==> src/rtl/gearbox_pkg.sv <==
// Shared types and width helpers for the parameterized bit gearbox.
package gearbox_pkg;

    typedef enum logic {
        RUN   = 1'b0,
        FLUSH = 1'b1
    } state_e;

    function automatic int clog2(input int v);
        int r;
        r = 0;
        while ((1 << r) < v) r = r + 1;
        return r;
    endfunction

    function automatic int buf_width(input int in_w, input int out_w);
        return in_w + out_w;
    endfunction

    // Level must represent 0..BUF_W inclusive.
    function automatic int lvl_width(input int in_w, input int out_w);
        return clog2(in_w + out_w + 1);
    endfunction

endpackage

==> src/rtl/gearbox_bitbuf.sv <==
// Bit buffer datapath: drains OUT_W bits from the bottom, appends IN_W bits at the fill level.
module gearbox_bitbuf
    import gearbox_pkg::*;
#(
    parameter int IN_W  = 132,
    parameter int OUT_W = 128,
    parameter int BUF_W = 260,
    parameter int LVL_W = 9
) (
    input  logic             clk,
    input  logic             rst,
    input  logic             in_fire,
    input  logic [IN_W-1:0]  in_data,
    input  logic             out_fire,
    input  logic             clear,
    output logic [BUF_W-1:0] bits_q,
    output logic [LVL_W-1:0] cnt,
    output logic [LVL_W-1:0] cnt_nxt
);

    logic [BUF_W-1:0] bits_n;
    logic [BUF_W-1:0] shifted;
    logic [LVL_W-1:0] base;

    // Bits above cnt are kept at zero, so inserting with OR is safe.
    always_comb begin
        shifted = out_fire ? (bits_q >> OUT_W) : bits_q;
        base    = out_fire ? (cnt - LVL_W'(OUT_W)) : cnt;
        bits_n  = shifted;
        cnt_nxt = base;
        if (in_fire) begin
            bits_n  = shifted | (BUF_W'(in_data) << base);
            cnt_nxt = base + LVL_W'(IN_W);
        end
        if (clear) begin
            bits_n  = '0;
            cnt_nxt = '0;
        end
    end

    always_ff @(posedge clk or posedge rst) begin
        if (rst) begin
            bits_q <= '0;
            cnt    <= '0;
        end else begin
            bits_q <= bits_n;
            cnt    <= cnt_nxt;
        end
    end

endmodule

==> src/rtl/gearbox_param.sv <==
// IN_W -> OUT_W bit-stream gearbox with valid/ready on both sides and a flush that
// emits the residual bits as a zero-padded final word.
module gearbox_param
    import gearbox_pkg::*;
#(
    parameter int IN_W  = 132,
    parameter int OUT_W = 128
) (
    input  logic                                i_clk,
    input  logic                                i_rst,
    input  logic                                i_valid,
    output logic                                o_ready,
    input  logic [IN_W-1:0]                     i_data,
    input  logic                                i_flush,
    output logic                                o_valid,
    input  logic                                i_ready,
    output logic [OUT_W-1:0]                    o_data,
    output logic                                o_last,
    output logic [lvl_width(IN_W, OUT_W)-1:0]   o_level
);

    localparam int BUF_W = buf_width(IN_W, OUT_W);
    localparam int LVL_W = lvl_width(IN_W, OUT_W);
    localparam logic [LVL_W-1:0] OUT_L = LVL_W'(OUT_W);

    state_e           state, state_n;
    logic [BUF_W-1:0] bits;
    logic [LVL_W-1:0] cnt, cnt_nxt;
    logic             in_fire, out_fire, clear;
    logic [OUT_W-1:0] ones, mask;

    assign ones = '1;
    assign mask = ~(ones << cnt);

    // Handshake depends only on registered state, never on i_valid.
    assign o_ready  = (state == RUN) && (cnt <= OUT_L);
    assign o_valid  = (state == RUN) ? (cnt >= OUT_L) : (cnt != '0);
    assign o_last   = (state == FLUSH) && (cnt <= OUT_L);
    assign o_data   = (state == FLUSH) ? (bits[OUT_W-1:0] & mask) : bits[OUT_W-1:0];
    assign o_level  = cnt;
    assign in_fire  = i_valid & o_ready;
    assign out_fire = o_valid & i_ready;
    assign clear    = (state == FLUSH) & out_fire & o_last;

    gearbox_bitbuf #(
        .IN_W (IN_W),
        .OUT_W(OUT_W),
        .BUF_W(BUF_W),
        .LVL_W(LVL_W)
    ) u_bitbuf (
        .clk     (i_clk),
        .rst     (i_rst),
        .in_fire (in_fire),
        .in_data (i_data),
        .out_fire(out_fire),
        .clear   (clear),
        .bits_q  (bits),
        .cnt     (cnt),
        .cnt_nxt (cnt_nxt)
    );

    always_ff @(posedge i_clk or posedge i_rst) begin
        if (i_rst) state <= RUN;
        else       state <= state_n;
    end

    // A flush that would leave nothing buffered is dropped.
    always_comb begin
        state_n = state;
        case (state)
            RUN:     if (i_flush && (cnt_nxt != '0)) state_n = FLUSH;
            FLUSH:   if (clear) state_n = RUN;
            default: state_n = RUN;
        endcase
    end

endmodule
==> config.mk <==
export PLATFORM = asap7
export DESIGN_NAME = gearbox_param
export DESIGN_NICKNAME = d
export VERILOG_FILES = /design/src/rtl/gearbox_pkg.sv /design/src/rtl/gearbox_bitbuf.sv /design/src/rtl/gearbox_param.sv
export SDC_FILE = /design/constraint.sdc
export NUM_CORES = 1
export LEC_CHECK = 0
export BUFFER_PORTS_ARGS = -buffer_cell BUFx2_ASAP7_75t_R
export CORE_ASPECT_RATIO = 0.8
export CORE_MARGIN = 2
export CORE_UTILIZATION = 56
export CORNER = BC
export DETAILED_ROUTE_END_ITERATION = 10
export HOLD_SLACK_MARGIN = 15.0
export PLACE_DENSITY = 0.8
export SYNTH_ARGS = -nofsm -noshare
export SYNTH_HDL_FRONTEND = slang
export SYNTH_SLANG_ARGS = --single-unit
export TNS_END_PERCENT = 30
==> constraint.sdc <==
# times in ps, capacitances in fF
create_clock -name i_clk -period 583 [get_ports i_clk]
set_clock_uncertainty 5 [all_clocks]
set_input_delay 58.3 -clock i_clk [delete_from_list [all_inputs] [get_ports i_clk]]
set_output_delay 58.3 -clock i_clk [all_outputs]
set_load 10 [all_outputs]
Word-level counts from Yosys, hierarchy flattened
Cells that the tools add are included. W data, S select, Z words.

Flip-flop bits (word level): 270. Bits of input ports: 137. Output and inout bits: 140. Logic and storage cells: 33.

Add/subtract/negate cells: 2. Magnitude comparators: 2. Shift operators: 2. Mux-type cells: 11. Bitwise operators: 8. Reductions and logical operators: 5.

Operators with widths (number): $mux W260 (3); $or A260 B260 Y260 (1); $shl A132 B9 Y260 (1); $and A128 B128 Y128 (1); $mux W128 (1); $not A128 Y128 (1); $shl A128 B9 Y128 const A (1); $mux W9 (3); $reduce_bool A9 Y1 (2); $add A9 B8 Y9 const B (1); $ge A9 B8 Y1 const B (1); $le A9 B8 Y1 const B (1); $sub A9 B8 Y9 const B (1); $and A1 B1 Y1 (4); $logic_and A1 B1 Y1 (3); $mux W1 (3); $pmux W1 S2 (1); $not A1 Y1 (1).

Longest topological paths before layout
Gate-level depths: netlist (run 1).

Depth in word-level cells: 11. Depth in mapped cells: 14. Depth with buffers taken out: 9.

Cells and area by module
From an unflattened synthesis (run 1), not the netlist that was laid out.

Cell total of the unflattened synthesis: 4097. Area, all modules: 477.014 um^2.

Modules (own cells, without submodules): gearbox_bitbuf (times used 1, cells an instance 3832, area each 450.668 um^2, seq. area each 101.973 um^2); gearbox_param (times used 1, cells an instance 265, area each 26.346 um^2, seq. area each 0.379 um^2).

Worst setup path after synthesis (run 1)
OpenSTA, ideal clock, no wires.

Path type: register to output. Start: register u_bitbuf.cnt[3]. End: output port o_data[99]. Data arrival time: 277.3 ps. Required time: 519.7 ps. Path slack: 242.4 ps. Cell stages (with the launch flop): 9. Buffers on the path: 5. Cell sequence: DFFASRHQNx1 BUFx2 BUFx2 BUFx2 BUFx2 BUFx2 AND3x1 AO21x1 AOI211x1.

Cells in the longest elaborated chain, start to end: 4.

Ends and longest elaborated chain: start: declaration (RTL line gearbox_bitbuf.sv:17) `output logic [LVL_W-1:0] cnt,`; start signal: assignment (RTL line gearbox_bitbuf.sv:47) `cnt <= cnt_nxt;`; $shl A128 B9 Y128 (RTL line gearbox_param.sv:33) `assign mask = ~(ones << cnt);`; $not A128 Y128 (RTL line gearbox_param.sv:33); $and A128 B128 Y128 (RTL line gearbox_param.sv:39) `assign o_data = (state == FLUSH) ? (bits[OUT_W-1:0] & mask) : bits[OUT_W-1:0];`; $mux W128 (RTL line gearbox_param.sv:39); end: declaration (RTL line gearbox_param.sv:17) `output logic [OUT_W-1:0] o_data,`.

Every way passes these cells.

Worst setup path in the final report (run 1)
Start: register u_bitbuf.cnt[1]. End: register u_bitbuf.bits_q[199].

Cells in the longest elaborated chain, start to end: 8. Elaborated cells on any way between the ends: 17. Those cells by class: add/sub (1); order compare (2); shift (1); mux (5); bitwise (5); reduce/logical (3).

Ends and longest elaborated chain: $ge A9 B8 Y1 / $reduce_bool A9 Y1 (equally long branches) (RTL line gearbox_param.sv:37) `assign o_valid = (state == RUN) ? (cnt >= OUT_L) : (cnt != '0);`; $mux W1 (RTL line gearbox_param.sv:37); $and A1 B1 Y1 (RTL line gearbox_param.sv:42) `assign out_fire = o_valid & i_ready;`; $mux W9 (RTL line gearbox_bitbuf.sv:28) `base = out_fire ? (cnt - LVL_W'(OUT_W)) : cnt;`; $shl A132 B9 Y260 (RTL line gearbox_bitbuf.sv:32) `bits_n = shifted | (BUF_W'(in_data) << base);`; $or A260 B260 Y260 (RTL line gearbox_bitbuf.sv:32); $mux W260 (RTL line gearbox_bitbuf.sv:31) `if (in_fire) begin`; $mux W260 * (RTL line gearbox_bitbuf.sv:35) `if (clear) begin`; net u_bitbuf.bits_n[199] (RTL line gearbox_bitbuf.sv:21) `logic [BUF_W-1:0] bits_n;`; end signal: assignment (RTL line gearbox_bitbuf.sv:46) `bits_q <= bits_n;`; end: declaration (RTL line gearbox_bitbuf.sv:16) `output logic [BUF_W-1:0] bits_q,`.

Mark *: on every way through the listed nets, which the timed path passes. The rest lies on a longest branch.

==> results.py, run 1 <==
metrics = {
    "synth": {
        "synthCells": 3707,
        "synthArstFlopShare_pct": 100,
        "synth_flop_cell": "DFFASRHQNx1",
        "synth_seq_cells": 270,
        "synth_area_um2": 446,
        "ys_warn_count": 1,
        "syn_area_per_cell_um2": 0.120,
        "yosysUniqueCellTypes": 46,
        "ys_seq_area_share_pct": 23.0,
    },
    "worst_setup_path": {
        "r2r_start": "u_bitbuf.cnt[1]",
        "max_stage_delay_ps": 66,
        "crit_fanout": 148,
        "cp.required_ps": 640,
        "cp.arrival_ps": 564,
        "rr_worst_depth": 10,
        "regToRegEndpoint": "u_bitbuf.bits_q[199]",
        "reg2reg_setup_slack_ps": 76,
        "cpMaxStageDelayCell": "DFFASRHQNx1",
        "critical-path-top-delay-family": "compound AO/OA/AOI/OAI gates",
        "worst_setup_path_start_kind": "flip-flop",
        "end_kind": "flip-flop",
        "crit_chain": "BUFx6f, NAND2x1, OA211x2, OR3x1, AND3x1, AO21x1, AOI221x1, AO21x1, AO21x1, AO222x2",
        "worstSetupPathType": "reg2reg",
        "path_buf_inv": 1,
        "crit_path_frequent_cell": "AO21x1",
    },
    "route": {
        "ant_nets": 0,
        "drc_errors": 0,
        "vias_per_cell": 10.9,
        "routedWlPerCell_um": 4.40,
        "drt_iter0_markers": 2512,
        "firstDrtPassIters": 9,
        "via_count": 45767,
        "finalWirelength_mm": 18.6,
    },
    "timing": {
        "setup_viol": 0,
        "worstMarginPinSlew_ps": 423,
        "setup_tns_ps": 0,
        "period_share_pct": 86.9,
        "fmax_ghz": 1.97,
        "holdWs_ps": 15.4,
        "rsz0062_at_grt": "false",
        "relSlewSlack_pct": -32.1,
        "fin_crit_ps": 507,
        "final-hold-violation-count": 0,
        "maxSlewViolCount": 105,
    },
    "clocking": {
        "clockRootBuffer": "BUFx8",
        "clkLatencyLatePin_ps": 70,
        "cts.reportedPaths.clkPinSlew_ps": 16,
        "clk_path_buf_depth": 3,
        "cts_buffers": 15,
        "cts_sinks": 270,
        "cts_tree": "built",
        "htree_levels": 1,
    },
    "min_path": {
        "min_path_type": "in2async",
    },
    "placed_design": {
        "finalWeightedCongestion": 0.764,
        "dpl-instance-area_um2": 464,
        "dpl.hpwl_mm": 14.1,
        "dp.cells": 4186,
        "port_buffers": 276,
    },
    "floorplanning": {
        "die-area_mm2": 0.00104,
        "core_um2": 782,
        "chipHeight_um": 29.2,
        "die_w_um": 35.5,
        "start_util_pct": 57.0,
        "rows": 92,
        "io_pins": 277,
    },
    "layout": {
        "diodes": 0,
        "register_area_um2": 102,
        "multiInputGateArea_um2": 303,
        "fillers": 4275,
        "final_common_cell": "OR3x1",
        "area_growth_pct": 5.57,
        "fin_nets": 4111,
        "final_cell_area_um2": 470,
        "drive_gt1_share_pct": 37.7,
        "final-instance-count-excl-fill": 4213,
        "mostFrequentLayoutCells": "OR3x1, OA211x2, BUFx2, DFFASRHQNx1, TIEHIx1",
    },
    "grt": {
        "gr-total-overflow": 0,
        "track_usage_pct": 20.1,
        "grt_pass1_vias": 37024,
        "grt_pass1_wl_mm": 25.3,
        "grt_max_degree": 149,
    },
    "run_status": {
        "status": "finished with violations",
        "violations": "slew limit",
    },
    "power": {
        "intPower_mw": 3.31,
        "power_frac_clock_pct": 7.4,
        "ir_drop_mv": 7.01,
        "seqPwrFrac_pct": 17.0,
        "p_sw_share_pct": 54.1,
        "powerDensity_mw_per_mm2": 15300,
        "cellLeakagePower_nw": 269,
        "power_mw": 7.21,
        "power_switching_mw": 3.90,
        "combPwrFrac_pct": 75.5,
    },
    "flow_run": {
        "cap_violations": 0,
    },
}
[synthesized netlist by cell type, types with 116 or more instances]
| master | n | share of area, % |
|---|---|---|
| INVx1 | 265 | 2.6 |
| AND3x1 | 116 | 2.3 |
| BUFx2 | 326 | 5.3 |
| OA21x2 | 215 | 4.9 |
| AND2x2 | 196 | 3.8 |
| AO33x2 | 123 | 4.0 |
| OAI21x1 | 126 | 3.3 |
| NAND2x1 | 264 | 5.2 |
| AO21x1 | 240 | 4.7 |
| OR3x1 | 386 | 7.6 |
| DFFASRHQNx1 | 270 | 23 |
| OA211x2 | 340 | 8.9 |
[cells by family after synthesis]
kind of cell           count (synthesis)  share of synthesized area [%]
buffers and inverters                643                           9.06
AND/OR/NAND/NOR                     1202                           24.0
XOR/XNOR                               3                          0.108
flip-flops                           270                           23.0
AO/OA/AOI/OAI                       1588                           43.9
other                                  1                        0.00982
[routing by layer]
| metal | GRT usage [%] | vias up | part of all wire, % | wire [µm] |
|---|---|---|---|---|
| M2 | 40.3 | 22992 | 23 | 4310 |
| M7 | 0.0588 | - | 0.038 | 7 |
| M3 | 37.0 | 6992 | 43 | 7970 |
| M5 | 6.03 | 229 | 6.0 | 1110 |
| M4 | 15.9 | 1269 | 27 | 4940 |
| M1 | - | 14281 | - | - |
| M6 | 0.0640 | 4 | 1.1 | 207 |
[through the flow]
step                worst slack [ps]  utilization, %
CTS                              112            60.1
finish                          76.1            60.1
global route                     101            60.1
floorplan                       5.15               -
global placement                 170            59.4
detailed placement               164            59.4
[flip-flops by register name, summed over array words and instances (netlist names)]
register         cells
u_bitbuf.bits_q    260
u_bitbuf.cnt         9
state                1
[power groups by stage]
stage	clock (mW)	sequential (mW)	combinational [mW]
after floorplan	0	1.20	4.32
after global placement	0	1.23	5.22
after global routing	0.542	1.24	5.46
final	0.535	1.23	5.45
after CTS	0.522	1.22	5.25
after detailed placement	0	1.23	5.24
[how the worst max path moves through the flow]
stage / cells after the start / from / end
3_3_place_gp: 10 / u_bitbuf.cnt[3] / u_bitbuf.bits_q[80]
6_report: 10 / u_bitbuf.cnt[1] / u_bitbuf.bits_q[199]
4_1_cts: 7 / u_bitbuf.cnt[0] / o_data[120]
5_1_grt: 7 / u_bitbuf.cnt[0] / o_data[120]
3_5_place_dp: 8 / u_bitbuf.cnt[6] / u_bitbuf.bits_q[80]
2_1_floorplan: 1 / i_rst / state
[final cells by class]
| cell class | instances | share of cell area, % |
|---|---|---|
| Multi-Input combinational cell | 2793 | 64.5 |
| Sequential cell | 270 | 21.8 |
| Timing Repair Buffer | 353 | 5.98 |
| Inverter | 271 | 2.56 |
| Tie cell | 270 | 2.51 |
| Tap cell | 231 | 1.43 |
| Clock buffer | 20 | 1.14 |
| Clock inverter | 5 | 0.155 |
[timing repair]
item,in CTS,in global routing
setup buffers,0,0
resized for setup,0,0
hold endpoints to repair,1,0
endpoints found under the setup margin,0,0
hold buffers,2,0
Power figures use the tool's default switching activity.
==> run 2, diff against run 1 <==
CORE_UTILIZATION = 62   (was 56)
PLACE_DENSITY = 0.84   (was 0.8)
clock period = 510 ps   (was 583 ps; I/O delays follow)
==> run 2 against run 1 <==
  * The flow finishes with violations (setup timing)
  * Count of clock-buffer cells in the layout decreased by 1
  * Global-route usage increased by 1.5 points
  * Critical path depth decreased by 2
  * Routed wire length decreased by 0.89%
  * Hold slack improved by 6.3 ps
  * Flip-flop and latch count unchanged
  * Setup slack got worse by 100 ps
  * First-iteration DRC count increased by 4.9%
==> results.py, run 2 (synthesis gave the netlist of run 1 again) <==
metrics = {
    "timing": {
        "final-hold-violation-count": 0,
        "setup_tns_ps": -78.1,
        "rsz0062_at_grt": "false",
        "setup_viol": 4,
        "worstMarginPinSlew_ps": 293,
        "fmax_ghz": 1.87,
        "holdWs_ps": 21.7,
        "fin_crit_ps": 536,
        "maxSlewViolCount": 0,
        "fin_ws_ps": -25.9,
        "period_share_pct": 105,
        "relSlewSlack_pct": 8.57,
    },
    "route": {
        "vias_per_cell": 11.0,
        "drt_iter0_markers": 2635,
        "via_count": 46380,
        "finalWirelength_mm": 18.4,
        "firstDrtPassIters": 5,
        "wl_m2_mm": 3.96,
        "m3_length_mm": 7.81,
        "drc_errors": 0,
        "m4WireLength_mm": 4.92,
        "routedWlPerCell_um": 4.35,
        "ant_nets": 0,
    },
    "power": {
        "power_frac_clock_pct": 7.3,
        "combPwrFrac_pct": 75.6,
        "cellLeakagePower_nw": 272,
        "ir_drop_mv": 6.96,
        "powerDensity_mw_per_mm2": 17500,
        "seqPwrFrac_pct": 17.2,
        "intPower_mw": 3.79,
        "power_switching_mw": 4.48,
        "p_sw_share_pct": 54.2,
    },
    "layout": {
        "fin_nets": 4132,
        "area_growth_pct": 5.93,
        "mostFrequentLayoutCells": "OR3x1, OA211x2, BUFx2, DFFASRHQNx1, TIEHIx1",
        "final-instance-count-excl-fill": 4225,
        "final_cell_area_um2": 472,
        "drive_gt1_share_pct": 38.1,
        "regMostFlops": "u_bitbuf.bits_q",
        "final_common_cell": "OR3x1",
        "diodes": 0,
        "largest_reg_flops": 260,
        "reg.largest.list": "u_bitbuf.bits_q (260), u_bitbuf.cnt (9), state (1)",
    },
    "grt": {
        "grt_pass1_vias": 37020,
        "grt_max_degree": 122,
        "gr-total-overflow": 0,
        "track_usage_pct": 21.6,
        "grt_pass1_wl_mm": 24.9,
    },
    "floorplanning": {
        "die-area_um2": 950,
        "start_util_pct": 62.7,
        "rows": 88,
        "chipHeight_um": 28.0,
        "io_pins": 277,
        "core_um2": 711,
        "die_w_um": 34.0,
    },
    "worst_setup_path": {
        "critical-path-top-delay-family": "simple AND/OR/NAND/NOR gates",
        "cp.required_ps": 454,
        "worstSetupPathType": "reg2out",
        "regToRegEndpoint": "u_bitbuf.bits_q[92]",
        "crit_fanout": 95,
        "max_stage_delay_ps": 73,
        "path_buf_inv": 4,
        "crit_path_frequent_cell": "INVx1",
        "cpMaxStageDelayCell": "AND2x2",
        "worst_setup_path_start_kind": "flip-flop",
        "r2r_start": "u_bitbuf.cnt[5]",
        "rr_worst_depth": 8,
        "crit_chain": "BUFx6f, AND2x2, NAND2x1, INVx1, OA21x2, OR3x1, INVx1, BUFx2",
        "reg2reg_setup_slack_ps": 50,
        "cp.arrival_ps": 480,
        "end_kind": "primary output",
    },
    "placed_design": {
        "dpl.hpwl_mm": 13.9,
        "port_buffers": 276,
        "finalWeightedCongestion": 0.786,
        "dp.cells": 4192,
        "dpl-instance-area_um2": 466,
    },
    "clocking": {
        "clk_path_buf_depth": 3,
        "cts.reportedPaths.clkPinSlew_ps": 15,
        "cts_tree": "built",
        "clockRootBuffer": "BUFx8",
        "cts_setup_buffers": 0,
        "htree_levels": 1,
        "clkLatencyLatePin_ps": 71,
        "cts_buffers": 15,
        "cts_sinks": 270,
    },
    "flow_run": {
        "cap_violations": 0,
    },
    "run_status": {
        "status": "finished with violations",
        "violations": "setup timing",
    },
    "min_path": {
        "min_path_type": "in2async",
    },
}
run 2: changes by cell type in the layout (fill, tap and decap cells not counted), sizes merged:
cell | previous run | this run
BUF | 373 | 393
INV | 275 | 277
run 2: worst max-delay path by stage:
stage | start | to | slack [ps] | cells after the start
after floorplan | u_bitbuf.cnt[3] | o_data[99] | 177 | 8
after global placement | u_bitbuf.cnt[5] | u_bitbuf.bits_q[92] | 122 | 8
after detailed placement | u_bitbuf.cnt[3] | u_bitbuf.bits_q[49] | 119 | 9
after CTS | u_bitbuf.cnt[5] | o_data[92] | 52 | 8
after global routing | u_bitbuf.cnt[5] | o_data[92] | 22 | 8
final | u_bitbuf.cnt[5] | o_data[92] | -26 | 8
run 2: worst register-to-register path, stage delays in order (launching register included):
cell	delay (ps)
DFFASRHQNx1	60
BUFx6f	37
INVx3	126
NAND2x1	86
OR3x1	52
OR3x1	25
OA211x2	27
AO21x1	17
AOI21x1	9
run 2: through the flow:
stage	setup slack, ps	power [mW]	utilization, %
3_3_place_gp	122	7.40	65.5
5_1_grt	22.4	8.29	66.4
4_1_cts	51.5	8.02	66.4
3_5_place_dp	119	7.43	65.5
2_1_floorplan	177	6.30	-
6_report	-25.9	8.28	66.4
run 2: per-layer routing:
metal	part of all wire, %	up-vias	track usage (%)
M3	42	7505	39.2
M1	-	14324	-
M5	6.9	327	7.52
M2	22	22707	42.4
M7	0.098	-	0.163
M6	2.2	15	2.09
M4	27	1502	16.7
run 2: power groups by stage:
stage               clock, mW  sequential, mW  combinational [mW]
floorplan                   0            1.36                4.94
global placement            0            1.42                5.97
detailed placement          0            1.43                6.00
CTS                     0.586            1.41                6.02
global route            0.607            1.43                6.26
finish                  0.601            1.42                6.26
run 2: layout make-up:
class | count | area (µm²)
Tap cell | 221 | 6.44
Fill cell | 3866 | 239
Multi-Input combinational cell | 2793 | 303
Timing Repair Buffer | 374 | 30.2
Inverter | 271 | 12.1
Sequential cell | 270 | 102
Tie cell | 270 | 11.8
Clock buffer | 19 | 4.99
Clock inverter | 7 | 0.933
run 2: repair_timing:
| item | 4_1_cts | 5_1_grt |
|---|---|---|
| gates resized for setup | 0 | 0 |
| hold endpoints to repair | 57 | 1 |
| hold buffers | 6 | 1 |
==> run 3, diff against run 2 <==
CORE_ASPECT_RATIO = not set   (was 0.8)
==> run 3 against run 2 <==
  * The run now ends clean
  * Count of clock-buffer cells in the layout increased by 3
  * Combinational power shrank 1%
  * Routed wire length down 3.1%
  * Setup slack improved by 63 ps
  * Flip-flop and latch count stayed put
  * Sequential share of layout area about the same
==> results.py, run 3 (synthesis gave the netlist of run 1 again) <==
metrics = {
    "worst_setup_path": {
        "cp.arrival_ps": 519,
        "crit_fanout": 30,
        "cp.required_ps": 556,
        "worst_setup_path_start_kind": "flip-flop",
        "end_kind": "flip-flop",
        "worstSetupPathType": "reg2reg",
    },
    "floorplanning": {
        "core_um2": 707,
        "die_w_um": 30.8,
        "rows": 98,
        "io_pins": 277,
        "chipHeight_um": 30.8,
        "die-area_um2": 949,
        "start_util_pct": 63.0,
    },
    "placed_design": {
        "pre_cts_slack_ps": 81.6,
        "dpl.hpwl_mm": 13.6,
        "port_buffers": 276,
        "dp.cells": 4207,
        "finalWeightedCongestion": 0.765,
    },
    "clocking": {
        "cts_resized": 0,
        "cts_sinks": 270,
        "clkLatencyLatePin_ps": 72,
        "cts_tree": "built",
        "cts_buffers": 16,
        "clk_path_buf_depth": 3,
        "htree_levels": 1,
        "cts.reportedPaths.clkPinSlew_ps": 19,
        "clockRootBuffer": "BUFx8",
    },
    "grt": {
        "track_usage_pct": 20.9,
        "grt_pass1_wl_mm": 24.2,
        "grt_max_degree": 128,
        "grt_pass1_vias": 35806,
        "gr-total-overflow": 0,
    },
    "flow_run": {
        "cap_violations": 0,
    },
    "layout": {
        "diodes": 0,
        "largest_reg_flops": 260,
        "area_growth_pct": 6.11,
        "drive_gt1_share_pct": 37.9,
        "regMostFlops": "u_bitbuf.bits_q",
        "mostFrequentLayoutCells": "OR3x1, OA211x2, BUFx2, DFFASRHQNx1, TIEHIx1",
        "fin_nets": 4123,
        "final_common_cell": "OR3x1",
        "reg.largest.list": "u_bitbuf.bits_q (260), u_bitbuf.cnt (9), state (1)",
        "final-instance-count-excl-fill": 4241,
    },
    "timing": {
        "final-hold-violation-count": 0,
        "period_share_pct": 92.7,
        "setup_viol": 0,
        "setup_tns_ps": 0,
        "fin_ws_ps": 37.1,
        "rsz0062_at_grt": "false",
        "worstMarginPinSlew_ps": 283,
        "holdWs_ps": 26.3,
        "maxSlewViolCount": 0,
        "relSlewSlack_pct": 11.7,
        "fin_crit_ps": 473,
        "fmax_ghz": 2.11,
    },
    "route": {
        "drt_iter0_markers": 2446,
        "vias_per_cell": 10.7,
        "m4WireLength_mm": 4.60,
        "drc_errors": 0,
        "routedWlPerCell_um": 4.20,
        "top_layer_used": "M7",
        "firstDrtPassIters": 7,
        "m3_length_mm": 7.39,
        "via_count": 45377,
        "wl_m2_mm": 4.21,
        "ant_nets": 0,
        "finalWirelength_mm": 17.8,
    },
    "power": {
        "ir_drop_mv": 10.1,
        "power_mw": 8.24,
        "cellLeakagePower_nw": 271,
        "powerDensity_mw_per_mm2": 17400,
    },
    "min_path": {
        "min_path_type": "in2reg",
    },
    "run_status": {
        "status": "complete, no violations",
    },
}
## run 3: cell count changes in the layout (fill, tap and decap cells not counted), sizes merged
| cell | before | now |
|---|---|---|
| CKINVDC | 1 | 2 |
| BUF | 393 | 386 |
| INV | 277 | 274 |
## run 3: worst paths after layout
check	from	slack, ps	cells past startpoint	to
setup / recovery	u_bitbuf.cnt[3]	37	9	u_bitbuf.bits_q[157]
hold / removal	i_flush	26	6	state
setup reg to reg	u_bitbuf.cnt[3]	37	9	u_bitbuf.bits_q[157]
hold reg to reg	u_bitbuf.bits_q[173]	33	1	u_bitbuf.bits_q[173]
max in group asynchronous	i_rst	326	6	u_bitbuf.bits_q[226]
min in group asynchronous	i_rst	27	5	u_bitbuf.bits_q[84]
## run 3: metrics by stage
| step | util, % | area (µm²) |
|---|---|---|
| 2_1_floorplan | - | 457 |
| 3_3_place_gp | 65.8 | 465 |
| 3_5_place_dp | 65.8 | 465 |
| 4_1_cts | 66.8 | 473 |
| 5_1_grt | 66.8 | 473 |
| 6_report | 66.8 | 473 |
## run 3: worst max-delay path, stage by stage, from the launching register on
cell and delay, ps:
DFFASRHQNx1 86, AND4x1 64, AND4x1 30, OR2x2 27, AND2x2 54, NAND2x1 61, BUFx3 40, AO21x1 23
OAI22x1 12, AO21x1 17
## run 3: where the power goes
group	internal [mW]	total, mW	switching [mW]
sequential	1.14	1.43	0.290
clock	0.324	0.641	0.317
combinational	2.35	6.17	3.82
## run 3: timing repair
item,4_1_cts,5_1_grt
hold buffers,6,1
hold endpoints to repair,42,2
setup buffers,0,0
endpoints found under the setup margin,0,0
## run 3: final cells by class
cell class | count | area, µm²
Multi-Input combinational cell | 2793 | 303
Fill cell | 3918 | 235
Sequential cell | 270 | 102
Timing Repair Buffer | 364 | 29.3
Inverter | 271 | 12.1
Tie cell | 270 | 11.8
Tap cell | 246 | 7.17
Clock buffer | 22 | 5.74
Clock inverter | 5 | 1.04
## run 3: metal layers
metal / up-vias / track usage, %
M7: - / 0.990
M6: 26 / 0.797
M5: 142 / 8.96
M4: 1115 / 13.6
M3: 7194 / 36.8
M2: 22594 / 43.5
M1: 14306 / -
